### config.mk
export PLATFORM = ihp-sg13g2
export DESIGN_NAME = fetch_prefetch_flat
export DESIGN_NICKNAME = d
export VERILOG_FILES = /design/src/rtl/fetch_pkg.sv /design/src/rtl/fetch_prefetch_if.sv /design/src/rtl/fetch_fifo.sv /design/src/rtl/fetch_prefetch.sv /design/src/flat_wrapper.sv
export SDC_FILE = /design/constraint.sdc
export NUM_CORES = 1
export LEC_CHECK = 0
export ABC_CLOCK_PERIOD_IN_PS = 1700
export BUFFER_PORTS_ARGS = -buffer_cell sg13g2_buf_2
export CORE_MARGIN = 24
export CORE_UTILIZATION = 53
export CTS_BUF_LIST = sg13g2_buf_8
export DETAILED_ROUTE_END_ITERATION = 6
export PLACE_DENSITY = 0.86
export RECOVER_POWER = 25
export SYNTH_ARGS = -nofsm -noshare
export SYNTH_HDL_FRONTEND = slang
export SYNTH_SLANG_ARGS = --single-unit
export TNS_END_PERCENT = 1
### constraint.sdc
create_clock -name clk -period 1.7 [get_ports clk]
set_clock_uncertainty 0.05 [all_clocks]
set_input_delay 0.17 -clock clk [delete_from_list [all_inputs] [get_ports clk]]
set_output_delay 0.17 -clock clk [all_outputs]
set_load 0.1 [all_outputs]
### src/rtl/fetch_pkg.sv
// Shared constants for the instruction-fetch stage: PC increment, default
// widths and reset vector, plus a sizing helper for occupancy counters.
package fetch_pkg;

    localparam int PC_INC  = 4;
    localparam int PC_W    = 64;
    localparam int INSTR_W = 32;

    localparam logic [PC_W-1:0] DEFAULT_RESET_PC = '0;

    // Width needed to hold an occupancy of 0..depth inclusive.
    function automatic int count_width(input int depth);
        return $clog2(depth + 1);
    endfunction

endpackage

### src/rtl/fetch_prefetch_if.sv
// Fetch-stage bus: redirect in, instruction-memory port, decode handshake and
// occupancy. The master side is the fetch stage, the slave side its environment.
interface fetch_prefetch_if
    import fetch_pkg::*;
#(
    parameter int N     = PC_W,
    parameter int IW    = INSTR_W,
    parameter int DEPTH = 4
) ();
    localparam int CW = count_width(DEPTH);

    logic          PCSrc_F;
    logic [N-1:0]  PCBranch_F;
    logic [N-1:0]  imem_addr_F;
    logic [IW-1:0] imem_data_F;
    logic          valid_D;
    logic          ready_D;
    logic [IW-1:0] instr_D;
    logic [N-1:0]  pc_D;
    logic [CW-1:0] count_F;

    modport master (
        input  PCSrc_F, PCBranch_F, imem_data_F, ready_D,
        output imem_addr_F, valid_D, instr_D, pc_D, count_F
    );

    modport slave (
        output PCSrc_F, PCBranch_F, imem_data_F, ready_D,
        input  imem_addr_F, valid_D, instr_D, pc_D, count_F
    );

endinterface

### src/rtl/fetch_fifo.sv
// Small circular queue with a combinational head read; flush empties it in one
// edge, and pointers wrap naturally at the power-of-two depth.
module fetch_fifo
    import fetch_pkg::*;
#(
    parameter int W     = PC_W + INSTR_W,
    parameter int DEPTH = 4,
    localparam int AW   = $clog2(DEPTH),
    localparam int CW   = count_width(DEPTH)
) (
    input  logic          clk,
    input  logic          rst,
    input  logic          push,
    input  logic          pop,
    input  logic          flush,
    input  logic [W-1:0]  din,
    output logic [W-1:0]  dout,
    output logic [CW-1:0] count
);

    logic [AW-1:0] wr_ptr_reg, rd_ptr_reg;
    logic [CW-1:0] count_reg;
    logic [W-1:0]  entries [DEPTH];

    always_ff @(posedge clk or posedge rst) begin
        if (rst) begin
            wr_ptr_reg <= '0;
            rd_ptr_reg <= '0;
            count_reg  <= '0;
        end else if (flush) begin
            wr_ptr_reg <= '0;
            rd_ptr_reg <= '0;
            count_reg  <= '0;
        end else begin
            if (push) wr_ptr_reg <= wr_ptr_reg + 1'b1;
            if (pop)  rd_ptr_reg <= rd_ptr_reg + 1'b1;
            case ({push, pop})
                2'b10:   count_reg <= count_reg + 1'b1;
                2'b01:   count_reg <= count_reg - 1'b1;
                default: count_reg <= count_reg;
            endcase
        end
    end

    // Storage carries no reset: contents are only meaningful below count.
    generate
        for (genvar gi = 0; gi < DEPTH; gi++) begin : g_entry
            logic [W-1:0] data_reg;
            always_ff @(posedge clk) begin
                if (push && !flush && (wr_ptr_reg == AW'(gi)))
                    data_reg <= din;
            end
            assign entries[gi] = data_reg;
        end
    endgenerate

    assign dout  = entries[rd_ptr_reg];
    assign count = count_reg;

endmodule

### src/rtl/fetch_prefetch.sv
// Instruction-fetch stage: owns the PC, prefetches into a small queue while it
// has room, and hands {PC, instruction} pairs to decode; redirects flush it.
module fetch_prefetch
    import fetch_pkg::*;
#(
    parameter int            N        = PC_W,
    parameter int            IW       = INSTR_W,
    parameter int            DEPTH    = 4,
    parameter logic [N-1:0]  RESET_PC = N'(DEFAULT_RESET_PC)
) (
    input  logic             clk,
    input  logic             reset,
    fetch_prefetch_if.master bus
);

    localparam int CW = count_width(DEPTH);

    logic [N-1:0]    pc_reg, pc_next;
    logic [CW-1:0]   count;
    logic            push, pop;
    logic [N+IW-1:0] head;

    // Push looks only at the registered count so ready_D never reaches the PC.
    assign push = !bus.PCSrc_F && (count < CW'(DEPTH));
    assign pop  = bus.valid_D && bus.ready_D;

    always_comb begin
        pc_next = pc_reg;
        if (bus.PCSrc_F)
            pc_next = {bus.PCBranch_F[N-1:2], 2'b00};
        else if (push)
            pc_next = pc_reg + N'(PC_INC);
    end

    always_ff @(posedge clk or posedge reset) begin
        if (reset) pc_reg <= RESET_PC;
        else       pc_reg <= pc_next;
    end

    fetch_fifo #(
        .W     (N + IW),
        .DEPTH (DEPTH)
    ) u_fifo (
        .clk   (clk),
        .rst   (reset),
        .push  (push),
        .pop   (pop),
        .flush (bus.PCSrc_F),
        .din   ({pc_reg, bus.imem_data_F}),
        .dout  (head),
        .count (count)
    );

    assign bus.imem_addr_F     = pc_reg;
    assign bus.valid_D         = (count != '0);
    assign {bus.pc_D, bus.instr_D} = head;
    assign bus.count_F         = count;

endmodule

### src/flat_wrapper.sv
// flat-port wrapper written by rule: the top's interface ports become plain ports
module fetch_prefetch_flat import fetch_pkg::*;
#(
    parameter int            N        = PC_W,
    parameter int            IW       = INSTR_W,
    parameter int            DEPTH    = 4,
    parameter logic [N-1:0]  RESET_PC = N'(DEFAULT_RESET_PC)
)
  (clk, reset, bus_PCSrc_F, bus_PCBranch_F, bus_imem_data_F, bus_ready_D, bus_imem_addr_F, bus_valid_D, bus_instr_D, bus_pc_D, bus_count_F);
  fetch_prefetch_if #(.N(N), .IW(IW), .DEPTH(DEPTH)) bus_i ();
  input  logic clk;
  input  logic reset;
  input wire logic [$bits(bus_i.PCSrc_F)-1:0] bus_PCSrc_F;
  input wire logic [$bits(bus_i.PCBranch_F)-1:0] bus_PCBranch_F;
  input wire logic [$bits(bus_i.imem_data_F)-1:0] bus_imem_data_F;
  input wire logic [$bits(bus_i.ready_D)-1:0] bus_ready_D;
  output wire logic [$bits(bus_i.imem_addr_F)-1:0] bus_imem_addr_F;
  output wire logic [$bits(bus_i.valid_D)-1:0] bus_valid_D;
  output wire logic [$bits(bus_i.instr_D)-1:0] bus_instr_D;
  output wire logic [$bits(bus_i.pc_D)-1:0] bus_pc_D;
  output wire logic [$bits(bus_i.count_F)-1:0] bus_count_F;
  assign bus_i.PCSrc_F = bus_PCSrc_F;
  assign bus_i.PCBranch_F = bus_PCBranch_F;
  assign bus_i.imem_data_F = bus_imem_data_F;
  assign bus_i.ready_D = bus_ready_D;
  assign bus_imem_addr_F = bus_i.imem_addr_F;
  assign bus_valid_D = bus_i.valid_D;
  assign bus_instr_D = bus_i.instr_D;
  assign bus_pc_D = bus_i.pc_D;
  assign bus_count_F = bus_i.count_F;
  fetch_prefetch #(.N(N), .IW(IW), .DEPTH(DEPTH), .RESET_PC(RESET_PC)) u_core (.clk(clk), .reset(reset), .bus(bus_i));
endmodule
==> qor.txt, run 1 <==
Status = complete, no violations
RSZ-0062 raised after global routing = yes
Crit Path Max Fanout = 8
Arrival time at the worst endpoint = 1.80 ns
Worst Setup Path Type = reg -> reg
Min-delay src = bus_imem_data_F[25]
Num CTS Buffers = 65
Pins over their fanout limit = 0
Commonest non-fill, non-tap cell in the layout = dfrbpq_1
Ys Warns = 1
Metal2 Use GR = 0.261
Max reg flops = 376
Die H = 313 um
I/O pin cnt = 264
Post-route cell area = 48400 um2
Critical Path End Type = register
WL/cell = 34.5 um
Vias in the first global route = 14.7k
Via count = 13.7k
Die W = 313 um
Fmax = 597 MHz
Die ar. = 98000 um2
Final Util = 0.700
Routed Antenna Nets = 0
Register bit total from synthesis = 445
Mean post-synth cell area = 25.8 um2
Pleak = 1760 nW
Avg Vias per Cell = 6.02
Worst hold path endpoint = u_core.u_fifo.g_entry[1].data_reg[25]
CTS Sinks = 445
Max rail drop VDD = 10.8 mV
Gr usage total = 0.102
Core ar. = 69100 um2
Cell taking the most area after synthesis = dfrbpq_1
Largest net degree at the start of global routing = 9
Ant diodes = 0
Root Buffer = buf_8
Slew @ Worst Pin = 0.498 ns
Num rows = 69
Metal4 WL = 3.39 mm
CTS tree = built
Worst hold slack = 0.0440 ns
Hold crit path type = in -> reg
Reg-to-Reg End = u_core.bus.imem_addr_F[47]
Total iterations of the first detailed-routing run = 5
Hold path depth = 2
Yosys top cell area share = 0.586
Gpl congestion = 0.562
Post-DP HPWL = 57.9 mm
Initial core utilization = 0.538
WL Metal2 = 43.3 mm
Syn Inst Count = 1442
Metal3 wire len = 32.1 mm
Worst reg2reg path depth = 9
GR peak layer = Metal2
RR Startpoint = u_core.u_fifo.count[2]
Setup TNS Final = 0 ns
Worst setup margin = 0.0259 ns
Port bufs = 257
Share of layout cells above drive strength 1 = 0.157
PwrDens = 761 nW/um2
Tcrit/Tclk final = 0.985
Fin. Hold Viols = 0
Setup WS pre-CTS = -0.0989 ns
Reg-to-reg slack, setup = 0.03 ns
Area after DPL = 45300 um2
Final setup vio count = 0
Routing usage on Metal3 = 0.149
Final min period = 1.67 ns
First-pass GRT wire length = 116 mm
MaxCap Viol Count = 0
Reg clk slew, reported paths = 0.03 ns
Mapped cell area = 37200 um2
Nets = 2385
Crit path launch type = register
GR Overflow Total = 0
CTS max path bufs = 3
Most frequent cells in the layout = dfrbpq_1 (444), tiehi (376), mux2_1 (359)
Top cells by area, synth = dfrbpq_1 (59%), mux2_1 (18%), mux4_1 (9.6%)
Clock latency at the later pin of the worst-skew pair = 0.32 ns
Max Slew Vio Count = 0
Area grow syn2layout = 30.0%
Tap cells = 0
Fill cells = 2673
Required time worst endpoint = 1.82 ns
Residual DRC = 0
Initial antenna violation count = 0
DRT iter0 DRCs = 891
Detailed-route wire length = 78.7 mm
Sequential share of the synthesized area = 0.586
Rel. slew slack = 0.802
Yosys cell types = 33
Grt Metal4 use = 0.00838
Htree depth = 3
Primary FF master, synth = dfrbpq_1
logic make-up (layout without fill, tap and decap cells):
kind of cell,count (synthesis),in the layout,synth area share
other cells,2,380,0.000390
buf+inv,184,648,0.0449
mux,453,453,0.271
simple gates,207,207,0.0511
xor+xnor,65,65,0.0254
compound gates,86,86,0.0212
flops,445,445,0.586
worst max-delay path by stage:
stage                                 from                                     to  slack, ns  depth (start not counted)
4_1_cts        u_core.u_fifo.rd_ptr_reg[0]                           bus_pc_D[42]      0.002                          4
2_1_floorplan    u_core.bus.imem_addr_F[3]             u_core.bus.imem_addr_F[53]      -0.10                         11
5_1_grt             u_core.u_fifo.count[2]             u_core.bus.imem_addr_F[39]      -0.09                          9
3_5_place_dp                   bus_PCSrc_F  u_core.u_fifo.g_entry[3].data_reg[77]       -0.1                          7
6_report            u_core.u_fifo.count[2]             u_core.bus.imem_addr_F[47]       0.03                          9
3_3_place_gp    u_core.bus.imem_addr_F[22]             u_core.bus.imem_addr_F[47]       0.02                          8
critical path: stages, from the launching register on:
cell	delay [ns]
dfrbpq_1	0.17
nand3b_1	0.11
buf_2	0.12
nor4_2	0.15
buf_8	0.13
and4_2	0.30
buf_8	0.12
nand4_1	0.14
xor2_1	0.14
o21ai_1	0.10
layer usage:
metal,share of wire,vias up
Metal5,0,-
Metal4,0.043,0
Metal3,0.41,343
Metal2,0.55,6498
Metal1,-,6902
cells in the mapped netlist (all sizes together) (2+ instances only):
master / number
a21oi: 3
a22oi: 2
and2: 4
and3: 2
and4: 4
buf: 174
dfrbpq: 445
inv: 10
mux2: 359
mux4: 94
nand2: 98
nand3: 21
nand3b: 5
nand4: 19
nor2: 19
nor2b: 8
nor3: 13
nor4: 9
o21ai: 80
or3: 3
xnor2: 34
xor2: 31
per-stage QoR:
| stage | instances | power (mW) |
|---|---|---|
| after global placement | 2121 | 31.0 |
| after detailed placement | 2122 | 31.4 |
| after CTS | 2271 | 36.8 |
| after global routing | 2284 | 38.0 |
| final | 2284 | 36.8 |
| after floorplan | 1820 | 26.9 |
power breakdown:
part / total, mW / internal (mW) / switching, mW
Clock: 5.36 / 2.86 / 2.50
Sequential: 20.2 / 18.9 / 1.31
Combinational: 11.3 / 5.45 / 5.82
Total: 36.8 / 27.2 / 9.64
area by class of cell:
cell class              instances  area [um2]  share of cell area
clock buffers                  66        1560              0.0322
inverters                      10        54.4             0.00112
multi-input cells             811       13700               0.284
flip-flops and latches        445       21800               0.451
tie cells                     380        2760              0.0570
repair buffers                572        8490               0.175
timing repair:
action                     in CTS  in global routing
hold buffers                   80                 11
setup endpoints to repair      51                 67
setup buffers                   3                  2
hold endpoints to repair      105                 27
pin swaps                       1                  6
resized for setup               5                 18
(Power assumes the default switching activity.)
==> run 2, diff against run 1 <==
- BUFFER_PORTS_ARGS: -buffer_cell sg13g2_buf_2 -> default
- CORE_UTILIZATION: 53 -> 57
- DONT_BUFFER_PORTS: default -> 1
==> run 2 against run 1 <==
The flow now finishes with violations (hold timing); routed wire length shrank 3.7%; power fell by 4.3%; clock power hardly changed; largest cell class unchanged; largest power group unchanged; highest routed layer unchanged.
==> qor.txt, run 2 (synthesis gave the netlist of run 1 again) <==
Final non-filler cell total = 2125 (was 2284)
Num rows = 66 (was 69)
Share of layout cells above drive strength 1 = 0.112 (was 0.157)
Detailed-route wire length = 75.8 mm (was 78.7 mm)
Worst hold slack = -0.0764 ns (was 0.0440 ns)
Final setup vio count = 0 (unchanged)
Setup TNS Final = 0 ns (unchanged)
I/O pin cnt = 264 (unchanged)
First-pass GRT wire length = 113 mm (was 116 mm)
Min-delay src = bus_PCSrc_F (was bus_imem_data_F[25])
Total iterations of the first detailed-routing run = 5 (unchanged)
Gpl congestion = 0.554 (was 0.562)
Slew @ Worst Pin = 0.633 ns (was 0.498 ns)
Arrival time at the worst endpoint = 1.79 ns (was 1.80 ns)
Post-route cell area = 45300 um2 (was 48400 um2)
Worst Setup Path Type = reg -> reg (unchanged)
MaxCap Viol Count = 0 (unchanged)
Tap cells = 0 (unchanged)
Largest net degree at the start of global routing = 128 (was 9)
Rel. slew slack = 0.747 (was 0.802)
Ant diodes = 0 (unchanged)
Failing checks = hold timing
Status = finished, violations left (was complete, no violations)
Placed Cells = 1959 (was 2122)
Worst path top cell family by delay = simple AND/OR/NAND/NOR gates (unchanged)
CTS tree = built (unchanged)
Die W = 304 um (was 313 um)
Fmax = 599 MHz (was 597 MHz)
Pleak = 1550 nW (was 1760 nW)
Required time worst endpoint = 1.82 ns (about the same)
Critical-path cell list = buf_1 > and2_1 > nand4_1 > nor3_1 > xnor2_1 > o21ai_1 (was nand3b_1 > buf_2 > nor4_2 > buf_8 > and4_2 > buf_8 > nand4_1 > xor2_1 > o21ai_1)
Num CTS Buffers = 65 (unchanged)
Crit path launch type = register (unchanged)
Reg-to-reg slack, setup = 0.03 ns (about the same)
Post-DP HPWL = 55.8 mm (was 57.9 mm)
Worst reg2reg path depth = 6 (was 9)
Initial antenna violation count = 0 (unchanged)
DRT iter0 DRCs = 886 (was 891)
Worst path bufs/invs = 1 (was 3)
Tcrit/Tclk final = 0.982 (was 0.985)
Levels on crit path = 6 (was 9)
Max Slew Vio Count = 0 (unchanged)
Fin. Hold Viols = 11 (was 0)
Initial core utilization = 0.584 (was 0.538)
Clock latency at the later pin of the worst-skew pair = 0.30 ns (was 0.32 ns)
RR Startpoint = u_core.bus.imem_addr_F[18] (was u_core.u_fifo.count[2])
Routed Antenna Nets = 0 (unchanged)
Pins over their fanout limit = 0 (unchanged)
Port bufs = 0 (was 257)
Gr usage total = 0.105 (was 0.102)
Tot Pwr = 35.2 mW (was 36.8 mW)
GR Overflow Total = 0 (unchanged)
PwrDens = 777 nW/um2 (was 761 nW/um2)
Core ar. = 63700 um2 (was 69100 um2)
Avg Vias per Cell = 6.19 (was 6.02)
Max reg flops = 376 (unchanged)
Residual DRC = 0 (unchanged)
Max rail drop VDD = 18.9 mV (was 10.8 mV)
Via count = 13.2k (was 13.7k)
Slowest CP cell = buf_1 (was and4_2)
Nets = 2226 (was 2385)
Final min period = 1.67 ns (about the same)
WL/cell = 35.7 um (was 34.5 um)
Root Buffer = buf_8 (unchanged)
Max stage delay on crit path = 0.46 ns (was 0.30 ns)
Vias in the first global route = 14.2k (was 14.7k)
Most frequent cells in the layout = dfrbpq_1 (445), tiehi (376), mux2_1 (359) (was dfrbpq_1 (444), tiehi (376), mux2_1 (359))
Die ar. = 92100 um2 (was 98000 um2)
Crit Path Max Fanout = 7 (was 8)
Hold crit path type = in -> reg (unchanged)
Commonest non-fill, non-tap cell in the layout = dfrbpq_1 (unchanged)
CP Launch Point = u_core.bus.imem_addr_F[18] (was u_core.u_fifo.count[2])
Reg clk slew, reported paths = 0.03 ns (about the same)
Hold path depth = 1 (was 2)
RSZ-0062 raised after global routing = yes (unchanged)
CTS max path bufs = 3 (unchanged)
Area after DPL = 42100 um2 (was 45300 um2)
Area grow syn2layout = 21.8% (was 30.0%)
Critical Path End Type = register (unchanged)
CTS Sinks = 445 (unchanged)
Htree depth = 3 (unchanged)
Die H = 304 um (was 313 um)
## run 2: worst paths after layout
kind | to
worst max-delay path | u_core.bus.imem_addr_F[22]
worst min-delay path | u_core.u_fifo.rd_ptr_reg[0]
worst max register to register | u_core.bus.imem_addr_F[22]
worst min register to register | u_core.u_fifo.g_entry[2].data_reg[93]
max in group asynchronous | u_core.bus.imem_addr_F[38]
min in group asynchronous | u_core.bus.imem_addr_F[61]
## run 2: report_power, final
group / switching [mW] / internal, mW
Clock: 2.51 / 2.86
Sequential: 1.31 / 18.9
Combinational: 5.53 / 4.15
Total: 9.35 / 25.9
## run 2: repair_timing
action / in CTS / in global routing
endpoints found under the setup margin: 10 / 41
hold endpoints to repair: 194 / 0
gates resized for setup: 2 / 11
pin swaps: 0 / 6
setup buffers: 0 / 3
hold buffers: 97 / 0
## run 2: worst reg2reg max path: stages (launching register included)
cell	delay, ns
dfrbpq_1	0.19
buf_1	0.46
and2_1	0.25
nand4_1	0.22
nor3_1	0.19
xnor2_1	0.09
o21ai_1	0.10
## run 2: cell type report
| cell class | count | area [um2] |
|---|---|---|
| clock buffer | 66 | 1560 |
| multi-input combinational | 811 | 13700 |
| tie | 380 | 2760 |
| sequential | 445 | 21800 |
| fill | 2406 | 18400 |
| inverter | 10 | 54.4 |
| timing repair buffer | 413 | 5440 |
## run 2: metrics by stage
stage | util | setup slack (ns)
6_report | 0.712 | 0.0313
5_1_grt | 0.712 | -0.0513
4_1_cts | 0.711 | 0.00557
3_5_place_dp | 0.662 | -0.0289
3_3_place_gp | 0.662 | 0.0406
2_1_floorplan | - | -0.101
## run 2: per-layer routing
layer	GRT usage	routed length [um]	vias to the layer above
Metal1	-	-	6576
Metal2	0.268	41900	6286
Metal3	0.158	31600	294
Metal4	0.00445	2410	0
Metal5	0	0	-
==> run 3, diff against run 2 <==
- SETUP_SLACK_MARGIN: default -> 0.15
==> run 3 against run 2 <==
The run still ends with hold timing unresolved; count of clock-buffer cells in the layout unchanged; highest routed layer is now Metal5; first-iteration DRC count down 15%; sequential share of layout area shrank 0.32 points; cell count is 0.24% higher; register-to-register slack improved by 0.03 ns; fmax is 1.8% higher; sequential power hardly changed; combinational power grew 0.8%; non-clock buffer count rose by 5; power rose by 0.21%.
==> qor.txt, run 3 (synthesis gave the netlist of run 1 again) <==
Status = finished, violations left (unchanged)
Failing checks = hold timing (unchanged)
Metal4 WL = 2.48 mm (was 2.41 mm)
Worst hold slack = -0.0733 ns (was -0.0764 ns)
WL/cell = 35.6 um (was 35.7 um)
I/O pin cnt = 264 (unchanged)
Fill cells = 2370 (was 2406)
Post-DP HPWL = 55.8 mm (unchanged)
Post-route cell area = 45700 um2 (was 45300 um2)
Max reg flops = 376 (unchanged)
Max rail drop VDD = 16.5 mV (was 18.9 mV)
First-pass GRT wire length = 113 mm (about the same)
Num CTS Buffers = 65 (unchanged)
Max Slew Vio Count = 0 (unchanged)
Core ar. = 63700 um2 (unchanged)
Root Buffer = buf_8 (unchanged)
WL Metal2 = 41.7 mm (was 41.9 mm)
Area after DPL = 42100 um2 (unchanged)
Arrival time at the worst endpoint = 1.76 ns (was 1.79 ns)
Vias in the first global route = 14.2k (about the same)
Critical-path cell list = nand3_1 > nor2_2 > and4_2 > buf_1 > nand4_1 > xor2_1 > o21ai_1 (was buf_1 > and2_1 > nand4_1 > nor3_1 > xnor2_1 > o21ai_1)
Routed Antenna Nets = 0 (unchanged)
Port bufs = 0 (unchanged)
Die W = 304 um (unchanged)
Total iterations of the first detailed-routing run = 4 (was 5)
Die H = 304 um (unchanged)
Register Area = 21800 um2 (about the same)
Residual DRC = 0 (unchanged)
Initial antenna violation count = 0 (unchanged)
Num rows = 66 (unchanged)
Pins over their fanout limit = 0 (unchanged)
Critical Path End Type = register (unchanged)
Required time worst endpoint = 1.82 ns (about the same)
RSZ-0062 raised after global routing = yes (unchanged)
Metal3 wire len = 31.6 mm (about the same)
Avg Vias per Cell = 6.15 (was 6.19)
Slowest CP cell = and4_2 (was buf_1)
Crit Path Max Fanout = 4 (was 7)
GR Overflow Total = 0 (unchanged)
CTS tree = built (unchanged)
Worst Setup Path Type = reg -> reg (unchanged)
Nets = 2231 (was 2226)
Multi-input combinational cell area = 13700 um2 (about the same)
Htree depth = 3 (unchanged)
Tcrit/Tclk final = 0.964 (was 0.982)
Most frequent cells in the layout = dfrbpq_1 (444), tiehi (376), mux2_1 (359) (was dfrbpq_1 (445), tiehi (376), mux2_1 (359))
Ant diodes = 0 (unchanged)
Slew @ Worst Pin = 0.631 ns (was 0.633 ns)
MaxCap Viol Count = 0 (unchanged)
Tot Pwr = 35.3 mW (was 35.2 mW)
Final min period = 1.64 ns (was 1.67 ns)
CTS Sinks = 445 (unchanged)
Via count = 13.1k (was 13.2k)
Largest net degree at the start of global routing = 128 (unchanged)
PwrDens = 774 nW/um2 (was 777 nW/um2)
Initial core utilization = 0.584 (unchanged)
Final setup vio count = 0 (unchanged)
CTS max path bufs = 3 (unchanged)
DRT iter0 DRCs = 749 (was 886)
Fmax = 610 MHz (was 599 MHz)
Area grow syn2layout = 22.7% (was 21.8%)
Share of layout cells above drive strength 1 = 0.125 (was 0.112)
Commonest non-fill, non-tap cell in the layout = dfrbpq_1 (unchanged)
Gpl congestion = 0.554 (unchanged)
Fin. Hold Viols = 12 (was 11)
Reg clk slew, reported paths = 0.03 ns (about the same)
Rel. slew slack = 0.748 (was 0.747)
Crit path launch type = register (unchanged)
Hold crit path type = in -> reg (unchanged)
Pleak = 1540 nW (was 1550 nW)
Gr usage total = 0.105 (about the same)
Detailed-route wire length = 75.8 mm (about the same)
Clock latency at the later pin of the worst-skew pair = 0.30 ns (about the same)
Die ar. = 92100 um2 (unchanged)
Max stage delay on crit path = 0.30 ns (was 0.46 ns)
Setup TNS Final = 0 ns (unchanged)
Tap cells = 0 (unchanged)
run 3: cell count changes in the layout (fill, tap and decap cells not counted), moves of 2 or more:
cell    previous run  this run
buf_1            158       139
buf_4             34        45
buf_2             49        54
buf_8            141       147
buf_16             0         2
run 3: worst paths after layout:
path	startpoint	to	slack [ns]	cells past startpoint
max	u_core.bus.imem_addr_F[9]	u_core.bus.imem_addr_F[40]	0.06	7
min	bus_PCSrc_F	u_core.u_fifo.rd_ptr_reg[0]	-0.07	1
max reg2reg	u_core.bus.imem_addr_F[9]	u_core.bus.imem_addr_F[40]	0.06	7
min reg2reg	u_core.u_fifo.g_entry[2].data_reg[93]	u_core.u_fifo.g_entry[2].data_reg[93]	0.23	2
max in group asynchronous	reset	u_core.bus.imem_addr_F[38]	1.00	3
min in group asynchronous	reset	u_core.bus.imem_addr_F[61]	0.28	2
run 3: timing repair:
action,CTS,global route
setup buffers,1,7
pin swaps,1,11
hold endpoints to repair,194,0
hold buffers,97,0
gates resized for setup,8,52
endpoints found under the setup margin,106,169
run 3: final cells by class:
type,instances,share of cell area
sequential,445,0.478
timing repair buffer,418,0.126
multi-input combinational,811,0.301
tie,380,0.0604
clock buffer,66,0.0341
inverter,10,0.00119
run 3: critical path, delay by kind of cell, from the launching register on:
kind / cells / cell delay [ns]
and+or+nand+nor: 4 / 0.85
DFF: 1 / 0.21
buffers and inverters: 1 / 0.15
xor gates and xnor gates: 1 / 0.15
AOI/OAI and AO/OA: 1 / 0.10
run 3: per-stage QoR:
step                      instances  worst slack (ns)  hold slack [ns]   util
after floorplan                1820            -0.101            0.212      -
after global placement         1959            0.0406            0.221  0.662
after detailed placement       1959           -0.0289            0.224  0.662
after CTS                      2123            0.0565          0.00716  0.712
after global routing           2130           -0.0343           0.0113  0.717
final                          2130            0.0616          -0.0733  0.717
run 3: power by group:
part / total, mW / internal [mW] / switching (mW)
Combinational: 9.76 / 4.23 / 5.53
Sequential: 20.2 / 18.9 / 1.31
Clock: 5.36 / 2.86 / 2.50
Total: 35.3 / 26.0 / 9.33
run 3: metal layers:
layer   up-vias  global-route usage  part of all wire
Metal1     6581                   -                 -
Metal2     6215               0.269              0.55
Metal3      310               0.158              0.42
Metal4        4             0.00431             0.033
Metal5        -                   0           0.00022
